This design was run with modified .lib files in place of the original ASAP7 PDK's. Gate delays, capacitances and power were changed (see the excerpt below), so these are not the results of the original ASAP7. The PDK's .lef, .gds and wire RC files are unchanged.

<file path="src/rtl/ysyx_22051086_axi_rd_arbiter.sv">
// Two-master AXI read-channel arbiter: ICACHE and DCACHE share one SRAM read port.
// Whole-burst ownership, alternating priority on ties, sticky burst-length error flag.
module ysyx_22051086_axi_rd_arbiter #(
    parameter int unsigned ADDR_W = 32,
    parameter int unsigned DATA_W = 64
) (
    input  logic              clk,
    input  logic              rst,
    // ICACHE master
    input  logic [ADDR_W-1:0] i_araddr,
    input  logic [3:0]        i_arlen,
    input  logic [2:0]        i_arsize,
    input  logic [1:0]        i_arburst,
    input  logic              i_arvalid,
    output logic              i_arready,
    output logic [DATA_W-1:0] i_rdata,
    output logic [1:0]        i_rresp,
    output logic              i_rlast,
    output logic              i_rvalid,
    input  logic              i_rready,
    // DCACHE master
    input  logic [ADDR_W-1:0] d_araddr,
    input  logic [3:0]        d_arlen,
    input  logic [2:0]        d_arsize,
    input  logic [1:0]        d_arburst,
    input  logic              d_arvalid,
    output logic              d_arready,
    output logic [DATA_W-1:0] d_rdata,
    output logic [1:0]        d_rresp,
    output logic              d_rlast,
    output logic              d_rvalid,
    input  logic              d_rready,
    // SRAM slave
    output logic [ADDR_W-1:0] s_araddr,
    output logic [3:0]        s_arlen,
    output logic [2:0]        s_arsize,
    output logic [1:0]        s_arburst,
    output logic              s_arvalid,
    input  logic              s_arready,
    input  logic [DATA_W-1:0] s_rdata,
    input  logic [1:0]        s_rresp,
    input  logic              s_rlast,
    input  logic              s_rvalid,
    output logic              s_rready,
    // status
    output logic [1:0]        grant,
    output logic              err
);

    typedef enum logic [1:0] {IDLE, AR, R} state_t;

    localparam logic SEL_I = 1'b0;
    localparam logic SEL_D = 1'b1;
    localparam logic [3:0] BEAT_MAX = 4'hF;

    state_t     state_q, state_d;
    logic       own_q, own_d;
    logic       last_q, last_d;
    logic [3:0] beat_q, beat_d;
    logic [3:0] len_q, len_d;
    logic       err_q, err_d;

    logic       own_arvalid;
    logic       own_rready;
    logic       ar_hs;
    logic       r_hs;

    // State and bookkeeping registers
    always_ff @(posedge clk or posedge rst) begin
        if (rst) begin
            state_q <= IDLE;
            own_q   <= SEL_I;
            last_q  <= SEL_I;
            beat_q  <= 4'd0;
            len_q   <= 4'd0;
            err_q   <= 1'b0;
        end else begin
            state_q <= state_d;
            own_q   <= own_d;
            last_q  <= last_d;
            beat_q  <= beat_d;
            len_q   <= len_d;
            err_q   <= err_d;
        end
    end

    // Next-state, channel muxing and handshake routing
    always_comb begin
        state_d   = state_q;
        own_d     = own_q;
        last_d    = last_q;
        beat_d    = beat_q;
        len_d     = len_q;
        err_d     = err_q;

        own_arvalid = (own_q == SEL_D) ? d_arvalid : i_arvalid;
        own_rready  = (own_q == SEL_D) ? d_rready  : i_rready;

        s_araddr  = (own_q == SEL_D) ? d_araddr  : i_araddr;
        s_arlen   = (own_q == SEL_D) ? d_arlen   : i_arlen;
        s_arsize  = (own_q == SEL_D) ? d_arsize  : i_arsize;
        s_arburst = (own_q == SEL_D) ? d_arburst : i_arburst;
        s_arvalid = 1'b0;
        s_rready  = 1'b0;
        i_arready = 1'b0;
        d_arready = 1'b0;
        i_rvalid  = 1'b0;
        d_rvalid  = 1'b0;
        ar_hs     = 1'b0;
        r_hs      = 1'b0;

        // R payload is broadcast; only rvalid selects the recipient
        i_rdata = s_rdata;
        i_rresp = s_rresp;
        i_rlast = s_rlast;
        d_rdata = s_rdata;
        d_rresp = s_rresp;
        d_rlast = s_rlast;

        case (state_q)
            IDLE: begin
                if (i_arvalid || d_arvalid) begin
                    state_d = AR;
                    if (i_arvalid && d_arvalid) own_d = ~last_q;
                    else                        own_d = d_arvalid ? SEL_D : SEL_I;
                end
            end
            AR: begin
                s_arvalid = own_arvalid;
                i_arready = (own_q == SEL_I) && s_arready;
                d_arready = (own_q == SEL_D) && s_arready;
                ar_hs     = own_arvalid && s_arready;
                if (ar_hs) begin
                    state_d = R;
                    len_d   = s_arlen;
                    beat_d  = 4'd0;
                    last_d  = own_q;
                end
            end
            R: begin
                s_rready = own_rready;
                i_rvalid = (own_q == SEL_I) && s_rvalid;
                d_rvalid = (own_q == SEL_D) && s_rvalid;
                r_hs     = s_rvalid && own_rready;
                if (r_hs) begin
                    if (beat_q != BEAT_MAX) beat_d = beat_q + 4'd1;
                    // rlast must coincide exactly with the beat numbered len_q
                    if (s_rlast != (beat_q == len_q)) err_d = 1'b1;
                    if (s_rlast) state_d = IDLE;
                end
            end
            default: state_d = IDLE;
        endcase
    end

    assign grant = (state_q == IDLE) ? 2'b00 : ((own_q == SEL_D) ? 2'b10 : 2'b01);
    assign err   = err_q;

endmodule
</file>
<file path="config.mk">
export PLATFORM = asap7
export DESIGN_NAME = ysyx_22051086_axi_rd_arbiter
export DESIGN_NICKNAME = d
export VERILOG_FILES = /design/src/rtl/ysyx_22051086_axi_rd_arbiter.sv
export SDC_FILE = /design/constraint.sdc
export NUM_CORES = 1
export LEC_CHECK = 0
export BUFFER_PORTS_ARGS = -buffer_cell BUFx3_ASAP7_75t_R
export CORE_MARGIN = 1.2
export CORE_UTILIZATION = 33
export CORNER = WC
export DETAILED_ROUTE_END_ITERATION = 7
export GPL_ROUTABILITY_DRIVEN = 0
export PLACE_DENSITY = 0.86
export SYNTH_ARGS = -nofsm -noshare
export SYNTH_HDL_FRONTEND = slang
export SYNTH_SLANG_ARGS = --single-unit
export WC_NLDM_LIB_FILES = /design/modified/asap7sc7p5t_AO_RVT_SS_nldm_211120.lib /design/modified/asap7sc7p5t_INVBUF_RVT_SS_nldm_220122.lib /design/modified/asap7sc7p5t_OA_RVT_SS_nldm_211120.lib /design/modified/asap7sc7p5t_SIMPLE_RVT_SS_nldm_211120.lib /design/modified/asap7sc7p5t_SEQ_RVT_SS_nldm_220123.lib
</file>
<file path="constraint.sdc">
# times in ps, capacitances in fF
create_clock -name clk -period 408 [get_ports clk]
set_input_delay 40.8 -clock clk [delete_from_list [all_inputs] [get_ports clk]]
set_output_delay 40.8 -clock clk [all_outputs]
set_load 0.5 [all_outputs]
</file>
<file path="asap7_excerpts/config.mk">
# Some lines of asap7/config.mk
# The design's config.mk overrides what is set with ?=.
export DONT_USE_CELLS          = *x1p*_ASAP7* *xp*_ASAP7*
export DONT_USE_CELLS          += SDF* ICG*
export IO_PLACER_H             ?= M4
export IO_PLACER_V             ?= M5
export MIN_ROUTING_LAYER       ?= M2
export MIN_CLK_ROUTING_LAYER   ?= M4
export MAX_ROUTING_LAYER       ?= M7
</file>
<file path="asap7_excerpts/tech.lef">
# Some lines of asap7/lef/asap7_tech_1x_201209.lef
LAYER M2
  TYPE ROUTING ;
  DIRECTION HORIZONTAL ;
  WIDTH 0.018 ;
  PITCH 0.045 0.036 ;
END M2
LAYER M3
  TYPE ROUTING ;
  DIRECTION VERTICAL ;
  PITCH 0.036 ;
  WIDTH 0.018 ;
END M3
LAYER M4
  TYPE ROUTING ;
  DIRECTION HORIZONTAL ;
  PITCH 0.048 ;
  WIDTH 0.024 ;
END M4
LAYER M5
  TYPE ROUTING ;
  DIRECTION VERTICAL ;
  PITCH 0.048 ;
  WIDTH 0.024 ;
END M5
LAYER M6
  TYPE ROUTING ;
  DIRECTION HORIZONTAL ;
  PITCH 0.064 ;
  WIDTH 0.032 ;
END M6
LAYER M7
  TYPE ROUTING ;
  DIRECTION VERTICAL ;
  PITCH 0.064 ;
  WIDTH 0.032 ;
  TYPE ROUTING ;
  DIRECTION VERTICAL ;
END M7
# Some lines of asap7/lef/asap7sc7p5t_28_R_1x_220121a.lef
SITE asap7sc7p5t
  CLASS CORE ;
  SIZE 0.054 BY 0.270 ;
END asap7sc7p5t
</file>
<file path="asap7_excerpts/setRC.tcl">
# Some lines of asap7/setRC.tcl
# Resistance in kohm and capacitance in fF, per um of wire. Final timing uses extracted values instead.
set_layer_rc -layer M2 -resistance 4.62311E-02 -capacitance 1.84542E-01
set_layer_rc -layer M3 -resistance 3.63251E-02 -capacitance 1.53955E-01
set_layer_rc -layer M4 -resistance 2.03083E-02 -capacitance 1.89434E-01
set_layer_rc -layer M5 -resistance 1.93005E-02 -capacitance 1.71593E-01
set_layer_rc -layer M6 -resistance 1.18619E-02 -capacitance 1.76146E-01
set_layer_rc -layer M7 -resistance 1.25311E-02 -capacitance 1.47030E-01
set_wire_rc -signal -resistance 3.23151E-02 -capacitance 1.73323E-01
set_wire_rc -clock -resistance 5.13971E-02 -capacitance 1.44549E-01
</file>
<file path="asap7_excerpts/modified/cells.lib">
/* Modified .lib (not the original ASAP7 values) */
/* An excerpt, not the whole library; the values are the modified ones that the flow read. Cells:
   for some kinds of gate, the type with the most instances after synthesis (run 1). It also covers
   part of the worst setup path after layout (run 1). Delay tables are given for some arcs of that
   path, cut to the rows and columns near its slews and loads. Where several tables fit an arc's
   edges, the slowest sets its delay; tables that set no delay on this path are left out. The other
   tables are samples, cut to their first index points. Units and nominal conditions, the same in
   each file, are given once. Other cells, attributes and tables are omitted. */
/* /design/modified/asap7sc7p5t_AO_RVT_SS_nldm_211120.lib (modified) */
library (asap7sc7p5t_AO_RVT_SS_nldm_211120) {
  delay_model : table_lookup;
  capacitive_load_unit (1,ff);
  leakage_power_unit : "1pW";
  time_unit : "1ps";
  voltage_unit : "1V";
  nom_voltage : 0.63;
  lu_table_template (delay_template_7x7_x1) {
    variable_1 : input_net_transition;
    variable_2 : total_output_net_capacitance;
  }
  cell (AO211x2_ASAP7_75t_R) {
    area : 0.23328;
    pin (Y) {
      direction : output;
      function : "(A1 * A2) + (B) + (C)";
      max_capacitance : 92.16;
      timing () {
        related_pin : "B";
        timing_sense : positive_unate;
        timing_type : combinational;
        when : "(A1 * !A2 * !C)";
        cell_rise (delay_template_7x7_x1) {
          index_1 ("20, 40");
          index_2 ("1.44, 2.88");
          values ( \
            "42.919, 49.5227", \
            "51.6278, 58.2058" \
          );
        }
      }
    }
    pin (A1) {
      direction : input;
      capacitance : 0.860415;
    }
    pin (A2) {
      direction : input;
      capacitance : 0.809858;
    }
    pin (B) {
      direction : input;
      capacitance : 0.783362;
    }
    pin (C) {
      direction : input;
      capacitance : 0.823884;
    }
  }
  cell (AO21x1_ASAP7_75t_R) {
    area : 0.08748;
    leakage_power () {
      value : 2122.11;
    }
    pin (Y) {
      direction : output;
      function : "(A1 * A2) + (B)";
      max_capacitance : 46.08;
    }
    pin (A1) {
      direction : input;
      capacitance : 0.524796;
    }
    pin (A2) {
      direction : input;
      capacitance : 0.538817;
    }
    pin (B) {
      direction : input;
      capacitance : 0.539724;
    }
  }
  cell (AO21x2_ASAP7_75t_R) {
    area : 0.10206;
    pin (Y) {
      direction : output;
      function : "(A1 * A2) + (B)";
      max_capacitance : 92.16;
      timing () {
        related_pin : "A2";
        timing_sense : positive_unate;
        timing_type : combinational;
        cell_rise (delay_template_7x7_x1) {
          index_1 ("10, 20, 40");
          index_2 ("2.88, 5.76");
          values ( \
            "42.1635, 53.7495", \
            "45.8206, 57.4085", \
            "53.0504, 64.604" \
          );
        }
      }
      timing () {
        related_pin : "B";
        timing_sense : positive_unate;
        timing_type : combinational;
        when : "(!A1 * A2)";
        cell_rise (delay_template_7x7_x1) {
          index_1 ("5, 10, 20, 40");
          index_2 ("1.44, 2.88");
          values ( \
            "25.5206, 31.4787", \
            "27.6568, 33.5669", \
            "31.8282, 37.7686", \
            "39.4663, 45.4294" \
          );
        }
      }
    }
    pin (A1) {
      direction : input;
      capacitance : 0.525252;
    }
    pin (A2) {
      direction : input;
      capacitance : 0.54028;
    }
    pin (B) {
      direction : input;
      capacitance : 0.540894;
    }
  }
}
/* /design/modified/asap7sc7p5t_INVBUF_RVT_SS_nldm_220122.lib (modified) */
library (asap7sc7p5t_INVBUF_RVT_SS_nldm_211120) {
  lu_table_template (delay_template_7x7_x1) {
    variable_1 : input_net_transition;
    variable_2 : total_output_net_capacitance;
  }
  power_lut_template (power_template_7x7_x1) {
    variable_1 : input_transition_time;
    variable_2 : total_output_net_capacitance;
  }
  cell (BUFx2_ASAP7_75t_R) {
    area : 0.0729;
    leakage_power () {
      value : 3036.3;
    }
    pin (Y) {
      direction : output;
      function : "A";
      max_capacitance : 92.16;
      timing () {
        related_pin : "A";
        timing_sense : positive_unate;
        timing_type : combinational;
        cell_rise (delay_template_7x7_x1) {
          index_1 ("5, 10, 20");
          index_2 ("1.44, 2.88");
          values ( \
            "15.6205, 19.0111", \
            "16.8347, 20.2404", \
            "19.1341, 22.5091" \
          );
        }
      }
      internal_power () {
        related_pin : "A";
        rise_power (power_template_7x7_x1) {
          index_1 ("5, 10");
          index_2 ("1.44, 2.88, 5.76");
          values ( \
            "0.262913, 0.274888, 0.28426", \
            "0.259279, 0.270852, 0.280324" \
          );
        }
      }
    }
    pin (A) {
      direction : input;
      capacitance : 0.54702;
    }
  }
  cell (INVx1_ASAP7_75t_R) {
    area : 0.04374;
    leakage_power () {
      value : 707.158;
    }
    pin (Y) {
      direction : output;
      function : "!A";
      max_capacitance : 46.08;
      timing () {
        related_pin : "A";
        timing_sense : negative_unate;
        timing_type : combinational;
        cell_rise (delay_template_7x7_x1) {
          index_1 ("5, 10");
          index_2 ("0.72, 1.44");
          values ( \
            "11.7245, 17.2555", \
            "13.8125, 19.3816" \
          );
        }
      }
    }
    pin (A) {
      direction : input;
      capacitance : 0.572978;
    }
  }
}
/* /design/modified/asap7sc7p5t_OA_RVT_SS_nldm_211120.lib (modified) */
library (asap7sc7p5t_OA_RVT_SS_nldm_211120) {
  lu_table_template (delay_template_7x7_x1) {
    variable_1 : input_net_transition;
    variable_2 : total_output_net_capacitance;
  }
  cell (OA211x2_ASAP7_75t_R) {
    area : 0.11664;
    leakage_power () {
      value : 2873.24;
    }
    pin (Y) {
      direction : output;
      function : "(A1 * B * C) + (A2 * B * C)";
      max_capacitance : 92.16;
      timing () {
        related_pin : "A1";
        timing_sense : positive_unate;
        timing_type : combinational;
        cell_rise (delay_template_7x7_x1) {
          index_1 ("5, 10, 20");
          index_2 ("1.44, 2.88, 5.76");
          values ( \
            "38.9689, 45.6892, 56.9383", \
            "40.398, 47.1018, 58.3645", \
            "43.4482, 50.1715, 61.4146" \
          );
        }
      }
    }
    pin (A1) {
      direction : input;
      capacitance : 0.411791;
    }
    pin (A2) {
      direction : input;
      capacitance : 0.438077;
    }
    pin (B) {
      direction : input;
      capacitance : 0.332097;
    }
    pin (C) {
      direction : input;
      capacitance : 0.341392;
    }
  }
}
/* /design/modified/asap7sc7p5t_SIMPLE_RVT_SS_nldm_211120.lib (modified) */
library (asap7sc7p5t_SIMPLE_RVT_SS_nldm_211120) {
  lu_table_template (delay_template_7x7_x1) {
    variable_1 : input_net_transition;
    variable_2 : total_output_net_capacitance;
  }
  power_lut_template (power_template_7x7_x1) {
    variable_1 : input_transition_time;
    variable_2 : total_output_net_capacitance;
  }
  cell (AND2x2_ASAP7_75t_R) {
    area : 0.08748;
    leakage_power () {
      value : 2868.24;
    }
    pin (Y) {
      direction : output;
      function : "(A * B)";
      max_capacitance : 92.16;
      internal_power () {
        related_pin : "B";
        rise_power (power_template_7x7_x1) {
          index_1 ("5, 10, 20");
          index_2 ("1.44, 2.88, 5.76");
          values ( \
            "0.252703, 0.263714, 0.273493", \
            "0.249613, 0.259894, 0.269941", \
            "0.24315, 0.252672, 0.262158" \
          );
        }
      }
    }
    pin (A) {
      direction : input;
      capacitance : 0.581745;
    }
    pin (B) {
      direction : input;
      capacitance : 0.637504;
    }
  }
  cell (AND2x4_ASAP7_75t_R) {
    area : 0.1458;
    pin (Y) {
      direction : output;
      function : "(A * B)";
      max_capacitance : 184.32;
      timing () {
        related_pin : "A";
        timing_sense : positive_unate;
        timing_type : combinational;
        cell_rise (delay_template_7x7_x1) {
          index_1 ("80, 160");
          index_2 ("2.88, 5.76");
          values ( \
            "53.0796, 60.1501", \
            "65.6061, 73.0136" \
          );
        }
      }
    }
    pin (A) {
      direction : input;
      capacitance : 1.23866;
    }
    pin (B) {
      direction : input;
      capacitance : 1.18933;
    }
  }
  cell (AND5x1_ASAP7_75t_R) {
    area : 0.11664;
    pin (Y) {
      direction : output;
      function : "(A * B * C * D * E)";
      max_capacitance : 368.64;
      timing () {
        related_pin : "D";
        timing_sense : positive_unate;
        timing_type : combinational;
        cell_rise (delay_template_7x7_x1) {
          index_1 ("20, 40");
          index_2 ("5.76, 11.52");
          values ( \
            "115.097, 161.179", \
            "119.507, 165.597" \
          );
        }
      }
    }
    pin (A) {
      direction : input;
      capacitance : 0.625331;
    }
    pin (B) {
      direction : input;
      capacitance : 0.563012;
    }
    pin (C) {
      direction : input;
      capacitance : 0.561291;
    }
    pin (D) {
      direction : input;
      capacitance : 0.560916;
    }
    pin (E) {
      direction : input;
      capacitance : 0.610342;
    }
  }
  cell (NAND2x1_ASAP7_75t_R) {
    area : 0.08748;
    leakage_power () {
      value : 968.905;
    }
    pin (Y) {
      direction : output;
      function : "(!A) + (!B)";
      max_capacitance : 46.08;
      timing () {
        related_pin : "A";
        timing_sense : negative_unate;
        timing_type : combinational;
        cell_rise (delay_template_7x7_x1) {
          index_1 ("5, 10, 20");
          index_2 ("0.72, 1.44, 2.88");
          values ( \
            "10.8693, 14.3158, 21.0635", \
            "12.0632, 15.5393, 22.315", \
            "14.632, 18.087, 24.863" \
          );
        }
      }
    }
    pin (A) {
      direction : input;
      capacitance : 1.00814;
    }
    pin (B) {
      direction : input;
      capacitance : 1.00764;
    }
  }
  cell (NOR2x1_ASAP7_75t_R) {
    area : 0.08748;
    leakage_power () {
      value : 1284.9;
    }
    pin (Y) {
      direction : output;
      function : "(!A * !B)";
      max_capacitance : 46.08;
      timing () {
        related_pin : "A";
        timing_sense : negative_unate;
        timing_type : combinational;
        cell_rise (delay_template_7x7_x1) {
          index_1 ("5, 10");
          index_2 ("0.72, 1.44");
          values ( \
            "11.0163, 14.6899", \
            "12.3057, 16.0065" \
          );
        }
      }
    }
    pin (A) {
      direction : input;
      capacitance : 0.855587;
    }
    pin (B) {
      direction : input;
      capacitance : 0.869645;
    }
  }
  cell (OR4x1_ASAP7_75t_R) {
    area : 0.10206;
    leakage_power () {
      value : 1177.56;
    }
    pin (Y) {
      direction : output;
      function : "(A) + (B) + (C) + (D)";
      max_capacitance : 46.08;
      timing () {
        related_pin : "A";
        timing_sense : positive_unate;
        timing_type : combinational;
        cell_rise (delay_template_7x7_x1) {
          index_1 ("5, 10, 20");
          index_2 ("0.72, 1.44, 2.88");
          values ( \
            "14.1132, 17.6859, 24.5302", \
            "15.4852, 19.0585, 25.9401", \
            "18.0738, 21.6545, 28.4566" \
          );
        }
      }
    }
    pin (A) {
      direction : input;
      capacitance : 0.565068;
    }
    pin (B) {
      direction : input;
      capacitance : 0.520078;
    }
    pin (C) {
      direction : input;
      capacitance : 0.51597;
    }
    pin (D) {
      direction : input;
      capacitance : 0.535445;
    }
  }
  cell (TIEHIx1_ASAP7_75t_R) {
    area : 0.04374;
    leakage_power () {
      value : 2.03134;
    }
    pin (H) {
      direction : output;
      function : "1";
    }
  }
  cell (XOR2x2_ASAP7_75t_R) {
    area : 0.16038;
    leakage_power () {
      value : 4147.33;
    }
    pin (Y) {
      direction : output;
      function : "(A * !B) + (!A * B)";
      max_capacitance : 92.16;
      timing () {
        related_pin : "A";
        timing_sense : positive_unate;
        timing_type : combinational;
        when : "!B";
        cell_rise (delay_template_7x7_x1) {
          index_1 ("5, 10, 20");
          index_2 ("1.44, 2.88");
          values ( \
            "22.0297, 26.1015", \
            "23.0011, 27.0642", \
            "24.6744, 28.7374" \
          );
        }
      }
    }
    pin (A) {
      direction : input;
      capacitance : 1.13532;
    }
    pin (B) {
      direction : input;
      capacitance : 1.20755;
    }
  }
}
/* /design/modified/asap7sc7p5t_SEQ_RVT_SS_nldm_220123.lib (modified) */
library (asap7sc7p5t_SEQ_RVT_SS_nldm_220123) {
  lu_table_template (delay_template_7x7) {
    variable_1 : input_net_transition;
    variable_2 : total_output_net_capacitance;
  }
  power_lut_template (passive_power_template_7x1) {
    variable_1 : input_transition_time;
  }
  cell (DFFASRHQNx1_ASAP7_75t_R) {
    area : 0.37908;
    leakage_power () {
      value : 3603.95;
    }
    pin (QN) {
      direction : output;
      function : "IQN";
      max_capacitance : 46.08;
      timing () {
        related_pin : "CLK";
        timing_sense : non_unate;
        timing_type : rising_edge;
        cell_rise (delay_template_7x7) {
          index_1 ("20, 40");
          index_2 ("2.88, 5.76");
          values ( \
            "101.579, 123.67", \
            "108.429, 130.528" \
          );
        }
      }
    }
    pin (CLK) {
      direction : input;
      capacitance : 0.399263;
      internal_power () {
        when : "(!D * !RESETN * !SETN * !QN)";
        rise_power (passive_power_template_7x1) {
          index_1 ("5, 10");
          values ( \
            "0.288684, 0.286547" \
          );
        }
      }
    }
    pin (D) {
      direction : input;
      capacitance : 0.485586;
    }
    pin (RESETN) {
      direction : input;
      capacitance : 0.647703;
    }
    pin (SETN) {
      direction : input;
      capacitance : 0.944297;
    }
    ff (IQN,IQNN) {
      clear : "!SETN";
      clocked_on : "CLK";
      next_state : "!D";
      preset : "!RESETN";
    }
  }
}
</file>
# results with the modified .lib
Yosys cells after proc, flatten, opt, wreduce, memory -nomap -nowiden
Index checks and enable logic that the tools add are counted.

storage, ports and cells
  register bits = 13
  output and inout port bits = 184

cells by class
  add/sub/neg operators = 1
  reduce and logical (&&, ||, !) cells = 15
  multiplexer cells = 25
  bitwise operators = 2
  equal/unequal tests = 10

operators by type and width
  cell                                                              number
  32-bit two-way mux                                                1
  4-bit two-way mux                                                 4
  2-bit two-way mux                                                 7
  1-bit two-way mux                                                 10
  2-bit != test (second input constant)                             5
  4-bit one-hot mux with 2 select lines                             1
  4-bit AND reduction                                               2
  1-bit logical AND                                                 7
  2-bit one-hot mux with 3 select lines                             1
  4-bit by 1-bit adder with 4-bit output (second input constant)    1
  4-bit == test                                                     1
  4-bit != test (second input constant)                             1
  2-bit AND reduction                                               2
  3-bit two-way mux                                                 1
  3-bit AND reduction                                               1
  2-bit by 1-bit == test with 1-bit output (second input constant)  1
  2-bit == test (second input constant)                             1
  2-bit zero test                                                   1
  1-bit inverter                                                    2
  2-bit nonzero test                                                1
  1-bit logical OR                                                  1
  1-bit != test                                                     1

Longest topological paths before layout
Gate-level depths: netlist (run 1).

  depth in word-level cells = 4
  mapped depth = 6
  mapped depth without buffers = 5

Worst setup path after synthesis (run 1)
No wires, ideal clock.

  path type = flip-flop to flip-flop
  from = register state_q[1]
  to = register beat_q[0]
  required time = 373.1 ps
  arrival = 357.2 ps
  clock period less this slack = 392.1 ps
  setup slack = 15.9 ps
  cell stages (with the launch flop) = 6
  cell sequence = DFFASRHQNx1 > INVx2 > AND2x2 > AO21x1 > AND5x1 > AO21x1

on the way
  word-level cells in the longest chain between the ends = 3

ends and longest elaborated chain
  what                                                                       RTL line  RTL
  from (decl)                                                                56        state_t state_q, state_d;
  from (signal assigned)                                                     78        state_q <= state_d;
  2-bit == test or 2-bit by 1-bit == test with 1-bit output (tied branches)  120       case (state_q)
  2-bit != test (no line) or 2-bit nonzero test (tied branches)              n/a
  4-bit AND reduction (no line)                                              n/a
  to (signal assigned)                                                       81        beat_q <= beat_d;
  to (decl)                                                                  59        logic [3:0] beat_q, beat_d;

Several ways; a longest one is shown, not always the timed one.
A chain may end at the register's enable or synchronous reset.

Worst setup path in the final report (run 1)
  from = register own_q
  to = register beat_q[2]

on the way
  word-level cells in the longest chain between the ends = 4

ends and longest elaborated chain
  what                                         RTL line  RTL
  from (decl)                                  57        logic own_q, own_d;
  from (signal assigned)                       79        own_q <= own_d;
  1-bit two-way mux, on equally long branches  97, 96
  1-bit logical AND, on equally long branches  144, 132
  2-bit != test (no line)                      n/a
  4-bit AND reduction (no line) (*)            n/a

Every way passes the cells marked *; elsewhere a longest branch is shown, timed or not.

Use of the excerpt's cells after synthesis (run 1)
cells by type
  library cell                   number  area of all instances (um2)
  BUFx2                          144     10.498
  AND2x2                         50      4.374
  AO21x1                         46      4.024
  DFFASRHQNx1                    13      4.928
  INVx1                          10      0.437
  NAND2x1                        9       0.787
  XOR2x2                         4       0.642
  OA211x2                        4       0.467
  AND5x1                         3       0.350
  AO21x2                         3       0.306
  NOR2x1                         3       0.262
  OR4x1                          2       0.204
  AO211x2                        1       0.233
  AND2x4                         1       0.146
  TIEHIx1                        1       0.044
  types not in the excerpt (13)  21      2.231
  all cells                      315     29.933

Cell delays on the worst setup path of the routed design (run 1)
With extracted wires. A load is pins plus wire; the timer also models wire resistance, so a delay can differ from the table's value at that load.

launch
  path type = flip-flop to flip-flop
  clock arrival at the launching flip-flop = 38.2 ps

arcs
  library cell  timing arc  edges         wire delay to the input (ps)  input transition (ps)  load (fF)  arc delay (ps)
  DFFASRHQNx1   CLK to QN   rise to rise  0.0                           23.1                   4.19       112.6
  AND2x4        A to Y      rise to rise  0.3                           81.6                   0.58       47.7
  AO21x2        B to Y      rise to rise  0.0                           14.9                   2.39       33.5
  AO21x2        A2 to Y     rise to rise  0.1                           29.4                   3.34       51.0
  AND5x1        D to Y      rise to rise  0.2                           36.9                   1.12       81.7
  AO211x2       B to Y      rise to rise  0.1                           38.1                   0.56       46.8

at the end point
  arrival = 412.3 ps
  required time = 420.1 ps
  setup slack = 7.8 ps

# results with the modified .lib
==> results.ini, run 1 <==
[drt]
firstDrtPassIters=2
ant_nets=0
drt_iter0_drc=50
drt-total-wl_um=949
vias=2518
drc_errors=0
avgRoutedWirePerCell_um=2.367
vias_per_cell=6.279

[final_layout]
n_antenna_cell=0
drive_gt1_share_pct=67.57
layout_commonest_cell=BUFx3
mostFrequentLayoutCells=143 x BUFx3, 50 x AND2x2, 46 x AO21x1, 13 x DFFASRHQNx1, 13 x TIEHIx1
syn2layout_area_growth_pct=16.80
fin_area_sq_um=34.96
final_util_pct=40.30
finalNetCount=491

[pwr]
p_leak_uw=0.6211
p_total_uw=477.7
ir_drop_mv=3.681
cellPowerDensity_nw_per_um2=13660

[clock_tree]
cts-root-buf=BUFx2
cts_made_buffers=3
cts.path.max_buffers=2
clkTransAtPathRegs_ps=23
cts_sinks=13
cts_hold_buf=0
clk_latency_ps=38
htreeDepth=1
cts_tree=built

[floorplanning]
dieArea_sq_um=142.2
die_y_um=11.92
ios=341
rows=34
core_sq_um=86.75
start_util_pct=34.50
die_w_um=11.92

[grt]
grt_usage_pct=7.680
grt_pass1_wl_um=1356
grt_max_degree=46
grt_pass1_vias=2554
grt-ovfl-total=0

[yosys]
ys_seq_area_share_pct=16.46
syn_area_sq_um=29.93
synthCells=315
synth_area_per_cell_sq_um=0.09503
yosysWarnings=1
ys_ff_latch=13
synth_cell_type_count=28

[job]
max_cap_viol_count=0

[critical_path]
endpoint_kind=flip-flop
arrival_ps=412
max_stage_delay_ps=113
worstSetupPathType=flip-flop to flip-flop
cp_slowest_cell=DFFASRHQNx1
required_ps=420
path_cells=AND2x4 > AO21x2 > AO21x2 > AND5x1 > AO211x2
cp-start-kind=flip-flop
path_max_fanout=5
cp_common_cell=AO21x2

[placed_design]
place.detailed.hpwl_um=841.7
io_buffers=142
placed_area_sq_um=34.58

[timing]
fin_setup_tns_ps=0
finalMaxSlewViolations=0
worstMarginPinSlew_ps=190.4
fin_crit_sh_pct=98.09
final.min_clock_period_ps=400.2
whs_ps=25.80
max_freq_ghz=2.499
fin_skew_ps=2.734
hold_viol=0
setup_viol=0
maxSlewHeadroom_pct=40.51

[run_status]
status=finished clean

[worst_hold_path]
hold_path.class=input pin to flip-flop

[area by class of cell]
| type | count | area [sq um] |
|---|---|---|
| clock buffers | 4 | 0.2916 |
| fillers | 420 | 51.79 |
| inverters | 11 | 0.5249 |
| multi-input cells | 144 | 13.79 |
| flip-flops and latches | 13 | 4.928 |
| well taps | 68 | 1.983 |
| tie cells | 13 | 0.5686 |
| repair buffers | 148 | 12.87 |
[repair_timing]
| item | in CTS | in global routing |
|---|---|---|
| resized for setup | 1 | 0 |
| gates cloned | 0 | 0 |
| endpoints found under the setup margin | 1 | 2 |
| setup buffers | 0 | 1 |
[logic make-up after synthesis]
kind of cell | synth area share (%)
AO/OA/AOI/OAI | 20.51
other | 0.1461
buffers and inverters | 37.31
AND/OR/NAND/NOR | 22.89
XOR/XNOR | 2.679
flip-flops | 16.46
[Yosys cell counts (all sizes together)]
| cell | instances | area (sq um) |
|---|---|---|
| AND2 | 51 | 4.520 |
| AND3 | 4 | 0.3645 |
| AND4 | 1 | 0.1021 |
| AND5 | 3 | 0.3499 |
| AO21 | 49 | 4.330 |
| AO211 | 1 | 0.2333 |
| AO221 | 1 | 0.1458 |
| AOI21 | 2 | 0.2333 |
| AOI211 | 1 | 0.1750 |
| AOI22 | 1 | 0.1458 |
| BUF | 146 | 10.67 |
| DFFASRHQN | 13 | 4.928 |
| INV | 11 | 0.4957 |
| NAND2 | 9 | 0.7873 |
| NOR2 | 3 | 0.2624 |
| OA21 | 4 | 0.4082 |
| OA211 | 4 | 0.4666 |
| OR2 | 2 | 0.1750 |
| OR3 | 1 | 0.08748 |
| OR4 | 2 | 0.2041 |
| TIEHI | 1 | 0.04374 |
| XNOR2 | 1 | 0.1604 |
| XOR2 | 4 | 0.6415 |
[path summary, 6_finish.rpt]
check | slack, ps | cells after the start | end | start
min in group asynchronous | 41 | 2 | len_q[0] | rst
min reg2reg | 97 | 1 | last_q | last_q
min | 26 | 3 | last_q | d_arvalid
max in group asynchronous | 332 | 2 | own_q | rst
max | 8 | 5 | beat_q[2] | own_q
max reg2reg | 8 | 5 | beat_q[2] | own_q
[sequential cells by signal (all words and copies together), names as in the netlist]
name	count
own_q	1
err	1
last_q	1
len_q	4
state_q	2
beat_q	4
[metrics by stage]
| stage | worst slack (ps) | cells |
|---|---|---|
| 3_5_place_dp | 2.461 | 396 |
| 6_report | 7.799 | 401 |
| 4_1_cts | 2.221 | 400 |
| 5_1_grt | -0.7535 | 401 |
| 3_3_place_gp | 12.13 | 396 |
| 2_1_floorplan | 15.90 | 327 |
[power breakdown]
| part | leakage [uW] | internal, uW | switching (uW) |
|---|---|---|---|
| Combinational | 0.588 | 271 | 108 |
| Clock | 0.00607 | 15.0 | 9.37 |
| Sequential | 0.0267 | 60.2 | 12.9 |
[routing by layer]
layer | up-vias | GRT usage, % | wire length [um]
M1 | 901 | - | -
M2 | 1082 | 12.21 | 240
M3 | 213 | 11.69 | 308
M4 | 255 | 6.619 | 183
M5 | 63 | 7.519 | 196
M6 | 4 | 1.680 | 20
M7 | - | 0 | 0
[critical path: cells and delay by family, from the launching register on]
family / cells / cell delay, ps
AND/OR/NAND/NOR: 2 / 129
flip-flops: 1 / 113
AO/OA/AOI/OAI: 3 / 131
No activity file was read; power rests on OpenSTA's default activity.
==> run 2: changes to the inputs <==
clock period = 430 ps   (was 408 ps; I/O delays follow)
# results with the modified .lib
==> run 2 against run 1 <==
Against the previous run: cell count stayed put; flip-flop and latch count stayed put; critical path depth stayed put; first-iteration DRC count is 34% higher; non-clock buffer count stayed put; global-route usage stayed put; sequential power is 4.4% lower; setup slack better by 20 ps; clock skew is 0.33 ps higher; routed wire length stayed put; sequential share of layout area stayed put.
==> results.ini, run 2 (synthesis gave the netlist of run 1 again) <==
[critical_path]
path_max_fanout=5  ; unchanged
cp-start-kind=flip-flop
endpoint_kind=flip-flop
required_ps=444  ; +24 ps
arrival_ps=416  ; +4 ps
worstSetupPathType=flip-flop to flip-flop

[floorplanning]
core_sq_um=86.75  ; unchanged
rows=34  ; unchanged
ios=341  ; unchanged
dieArea_sq_um=142.2  ; unchanged
die_y_um=11.92  ; unchanged
start_util_pct=34.50  ; unchanged
die_w_um=11.92  ; unchanged

[pwr]
cellPowerDensity_nw_per_um2=12940  ; -5.3%
p_leak_uw=0.6216  ; about the same
ir_drop_mv=3.252  ; -12%
clkPwrFrac_pct=5.2  ; about the same
p_sw_uw=124.1  ; -5.0%
power_frac_comb_pct=79.3  ; -0.3 points
seq_power_share_pct=15.4  ; about the same
switching_share_pct=27.44  ; +0.087 points
p_int_uw=327.6  ; -5.4%

[clock_tree]
cts.path.max_buffers=2  ; unchanged
clk_latency_ps=39  ; about the same
cts_sinks=13  ; unchanged
cts_made_buffers=3  ; unchanged
cts-root-buf=BUFx2
cts_tree=built
clkTransAtPathRegs_ps=25  ; +2 ps
htreeDepth=1  ; unchanged

[job]
max_cap_viol_count=0  ; unchanged

[drt]
ant_nets=0  ; unchanged
drt_iter0_drc=67  ; +34%
drc_errors=0  ; unchanged
vias_per_cell=6.367  ; +1.4%
avgRoutedWirePerCell_um=2.367  ; unchanged
m4_length_um=176  ; -3.8%
firstDrtPassIters=4  ; +2
vias=2553  ; +1.4%
wl_m2_um=246  ; +2.5%
drt-total-wl_um=949  ; unchanged
wl_m3_um=308  ; unchanged

[grt]
grt_pass1_wl_um=1352  ; -0.29%
grt_max_degree=46  ; unchanged
grt_pass1_vias=2499  ; -2.2%
grt-ovfl-total=0  ; unchanged
grt_usage_pct=7.680  ; unchanged

[placed_design]
placed_cells=397  ; +0.25%
place_ws_ps=26.30  ; +23.84 ps
place.detailed.hpwl_um=840.9  ; about the same
io_buffers=142  ; unchanged

[final_layout]
layout_commonest_cell=BUFx3
top_regs=beat_q (4), len_q (4), state_q (2)
finalNetCount=491  ; unchanged
syn2layout_area_growth_pct=16.80  ; unchanged
final_util_pct=40.30  ; unchanged
mostFrequentLayoutCells=143 x BUFx3, 50 x AND2x2, 46 x AO21x1, 13 x DFFASRHQNx1, 13 x TIEHIx1
drive_gt1_share_pct=67.57  ; unchanged
n_antenna_cell=0  ; unchanged
instances_no_fill=401  ; unchanged
n_fill_cell=443  ; +5.5%

[timing]
max_freq_ghz=2.484  ; -0.59%
hold_viol=0  ; unchanged
maxSlewHeadroom_pct=37.38  ; -3.1 points
setup_viol=0  ; unchanged
fin_skew_ps=3.069  ; +0.3344 ps
fin_crit_sh_pct=93.62  ; -4.5 points
final.min_clock_period_ps=402.6  ; +2.369 ps
finalMaxSlewViolations=0  ; unchanged
rsz0062_at_grt=no
fin_setup_tns_ps=0  ; unchanged
worstMarginPinSlew_ps=200.4  ; +9.999 ps
setup_ws_ps=27.43  ; +19.63 ps

[run_status]
status=finished clean

[worst_hold_path]
hold_path.class=input pin to flip-flop

run 2: cell counts in the layout (fill, tap and decap cells not counted):
Identical to the previous run, type by type.
run 2: what timing repair did:
item | CTS | global route
setup buffers | 0 | 0
endpoints found under the setup margin | 0 | 1
resized for setup | 0 | 1
hold buffers | 0 | 0
hold endpoints to repair | 0 | 0
run 2: per-stage QoR:
step,instance area (sq um),total power [uW],hold slack (ps)
after global placement,34.66,427.5,72.33
after global routing,34.96,468.9,28.43
after CTS,34.95,454.6,27.15
final,34.96,452.4,26.29
after detailed placement,34.66,431.1,74.75
after floorplan,30.46,309.0,53.20
run 2: per-layer routing:
metal  part of all wire, %  global-route usage (%)
M2                      26                   12.41
M3                      32                   11.56
M6                     2.1                   1.680
M5                      21                   7.578
M7                       0                       0
M4                      19                   6.504
run 2: area by class of cell:
cell class                      count  area [sq um]  share of cell area, %
Tap cell                           68         1.983                  5.671
Tie cell                           13        0.5686                  1.626
Clock buffer                        4        0.2916                 0.8340
Timing Repair Buffer              148         12.87                  36.82
Multi-Input combinational cell    144         13.79                  39.45
Sequential cell                    13         4.928                  14.10
Inverter                           11        0.5249                  1.501
run 2: power groups by stage:
stage | clock (uW) | sequential, uW | combinational [uW]
floorplan | 0 | 68.2 | 241
global placement | 0 | 70.3 | 357
detailed placement | 0 | 70.4 | 361
CTS | 23.3 | 69.9 | 361
global route | 24.8 | 70.9 | 373
finish | 23.6 | 69.9 | 359
run 2: worst max-delay path, cell delays in order (launching register included):
cell	delay, ps
DFFASRHQNx1	118
AND2x4	49
AO21x2	33
AO21x2	50
AND5x1	80
AO211x2	46
run 2: worst paths after layout:
check	from	to	slack, ps	depth (start not counted)
worst max-delay path	own_q	beat_q[2]	27	5
worst min-delay path	d_arvalid	last_q	26	3
worst max register to register	own_q	beat_q[2]	27	5
worst min register to register	last_q	last_q	97	1
max in group asynchronous	rst	state_q[1]	348	2
min in group asynchronous	rst	err	46	2
==> run 3: changes to the inputs <==
--- a/config.mk
+++ b/config.mk
@@ -7,4 +7,5 @@
 export LEC_CHECK = 0
 export BUFFER_PORTS_ARGS = -buffer_cell BUFx3_ASAP7_75t_R
+export CORE_ASPECT_RATIO = 1.2
 export CORE_MARGIN = 1.2
 export CORE_UTILIZATION = 33
@@ -13,4 +14,5 @@
 export GPL_ROUTABILITY_DRIVEN = 0
 export PLACE_DENSITY = 0.86
+export SLEW_MARGIN = 5
 export SYNTH_ARGS = -nofsm -noshare
 export SYNTH_HDL_FRONTEND = slang
==> constraint.sdc (replaced) <==
# times in ps, capacitances in fF
create_clock -name clk -period 430 [get_ports clk]
set_input_delay 43 -clock clk [delete_from_list [all_inputs] [get_ports clk]]
set_output_delay 43 -clock clk [all_outputs]
set_load 10 [all_outputs]
# results with the modified .lib
==> run 3 against run 2 <==
Against the previous run: utilization decreased by 0.75 points; worst hold slack improved by 0.74 ps; sequential power decreased by 0.6%; setup slack got worse by 5.7 ps; register-to-register slack got worse by 3 ps; largest power group unchanged; fmax decreased by 1.4%; clock power decreased by 3%; cell count increased by 1.5%; largest cell class unchanged; non-clock buffer count decreased by 2; first-iteration DRC count decreased by 51%; flip-flop and latch count unchanged.
==> results.ini, run 3 (synthesis gave the netlist of run 1 again) <==
[grt]
grt_usage_pct=7.560  ; -0.12 points
grt_pass1_vias=2537  ; +1.5%
grt_pass1_wl_um=1329  ; -1.7%
grtUsagem4_pct=7.919  ; +1.4 points
grt_use_m3_pct=11.75  ; +0.20 points
grt_max_degree=46  ; unchanged
top_usage_layer=M3
m2_usage_pct=11.57  ; -0.85 points
grt-ovfl-total=0  ; unchanged

[pwr]
clkPwrFrac_pct=3.6  ; -1.6 points
ir_drop_mv=5.889  ; +81%
switching_share_pct=46.95  ; +20 points
p_int_uw=334.0  ; +1.9%
p_sw_uw=296.1  ; +140%
p_leak_uw=0.6188  ; -0.46%
seq_power_share_pct=11.0  ; -4.4 points
power_frac_comb_pct=85.4  ; +6.1 points
cellPowerDensity_nw_per_um2=17990  ; +39%

[timing]
final.min_clock_period_ps=408.2  ; +5.679 ps
setup_viol=0  ; unchanged
fin_skew_ps=4.005  ; +0.9360 ps
fin_crit_sh_pct=94.94  ; +1.3 points
setup_ws_ps=21.75  ; -5.679 ps
max_freq_ghz=2.449  ; -1.4%
fin_setup_tns_ps=0  ; unchanged
worstMarginPinSlew_ps=195.2  ; -5.163 ps
finalMaxSlewViolations=0  ; unchanged
maxSlewHeadroom_pct=38.99  ; +1.6 points
hold_viol=0  ; unchanged
rsz0062_at_grt=no
whs_ps=27.03  ; +0.7386 ps

[clock_tree]
cts_sinks=13  ; unchanged
cts_hold_buf=0  ; unchanged
cts_tree=built
cts_setup_buffers=0  ; unchanged
cts-root-buf=BUFx2
cts.path.max_buffers=2  ; unchanged
cts_made_buffers=3  ; unchanged
clk_latency_ps=39  ; about the same
clkTransAtPathRegs_ps=24  ; about the same
htreeDepth=1  ; unchanged

[final_layout]
top_regs=beat_q (4), len_q (4), state_q (2)
mostFrequentLayoutCells=144 x BUFx3, 50 x AND2x2, 46 x AO21x1, 13 x DFFASRHQNx1, 13 x TIEHIx1
layout_commonest_cell=BUFx3
n_fill_cell=437  ; -1.4%
syn2layout_area_growth_pct=17.14
drive_gt1_share_pct=67.37  ; -0.20 points
n_antenna_cell=0  ; unchanged
finalNetCount=489  ; -0.41%
instances_no_fill=407  ; +1.5%
fin_area_sq_um=35.06  ; +0.29%

[drt]
avgRoutedWirePerCell_um=2.300  ; -2.8%
ant_nets=0  ; unchanged
vias_per_cell=6.337  ; -0.47%
drt_iter0_drc=33  ; -51%
firstDrtPassIters=4  ; unchanged
drc_errors=0  ; unchanged
vias=2579  ; +1.0%
drt-total-wl_um=936  ; -1.4%

[worst_hold_path]
hold_path.class=input pin to flip-flop
worstHoldStart=d_arvalid
hold_path_depth=3  ; unchanged
hold_end=last_q

[placed_design]
placed_area_sq_um=34.74  ; +0.25%
placed_cells=403  ; +1.5%
place_ws_ps=32.83  ; +6.530 ps
place.detailed.hpwl_um=819.2  ; -2.6%
io_buffers=142  ; unchanged

[critical_path]
worstSetupPathType=flip-flop to primary output
reg2reg_to=beat_q[2]
cp-start-kind=flip-flop
path_max_fanout=45  ; +40
crit-reg2reg-launch=own_q
arrival_ps=365  ; -51 ps
reg2regPathDepth=5  ; unchanged
required_ps=387  ; -57 ps
reg2reg_slack_ps=25  ; -3 ps
endpoint_kind=primary output

[floorplanning]
die_y_um=12.83  ; +7.6%
ios=341  ; unchanged
dieArea_sq_um=142.4  ; +0.15%
start_util_pct=33.77  ; -0.74 points
core_sq_um=88.65  ; +2.2%
die_w_um=11.09  ; -7.0%
rows=38  ; +12%

[job]
max_cap_viol_count=0  ; unchanged

[run_status]
status=finished clean

## run 3: cell type report
type | count | area (sq um) | area share [%]
Tap cell | 76 | 2.216 | 6.320
Clock buffer | 4 | 0.2916 | 0.8316
Sequential cell | 13 | 4.928 | 14.05
Timing Repair Buffer | 146 | 12.74 | 36.34
Multi-Input combinational cell | 144 | 13.79 | 39.33
Inverter | 11 | 0.5249 | 1.497
Tie cell | 13 | 0.5686 | 1.622
## run 3: worst max-delay path by stage
stage                           from           to  depth (start not counted)
after global placement         own_q    beat_q[2]                          5
after global routing           own_q  s_araddr[7]                          4
final                          own_q  s_araddr[8]                          4
after CTS                      own_q     d_rvalid                          4
after detailed placement       own_q    beat_q[2]                          5
after floorplan           state_q[1]          err                          5
## run 3: per-layer routing
metal	vias up	routed length [um]
M5	41	155
M6	2	17
M4	252	208
M1	897	-
M7	-	0
M3	241	312
M2	1146	242
## run 3: critical path, cell delays in order, from the launching register on
cell         delay [ps]
DFFASRHQNx1         120
BUFx3                60
AND2x2               65
AO21x1               41
BUFx3                29
## run 3: timing repair
action | 4_1_cts | 5_1_grt
pin swaps | 0 | 0
setup endpoints to repair | 26 | 1
gates resized for setup | 1 | 1
gates cloned | 0 | 0
endpoints found under the hold margin | 0 | 0
## run 3: power groups by stage
stage | combinational (uW) | sequential (uW) | clock, uW
floorplan | 477 | 68.2 | 0
global placement | 537 | 69.8 | 0
detailed placement | 539 | 70.1 | 0
CTS | 540 | 69.5 | 23.1
global route | 553 | 70.3 | 24.1
finish | 538 | 69.5 | 22.8
## run 3: stage by stage
stage,util (%),total power (uW)
3_5_place_dp,39.19,609.4
3_3_place_gp,39.19,606.4
2_1_floorplan,-,545.3
6_report,39.56,630.7
4_1_cts,39.54,632.6
5_1_grt,39.56,646.9
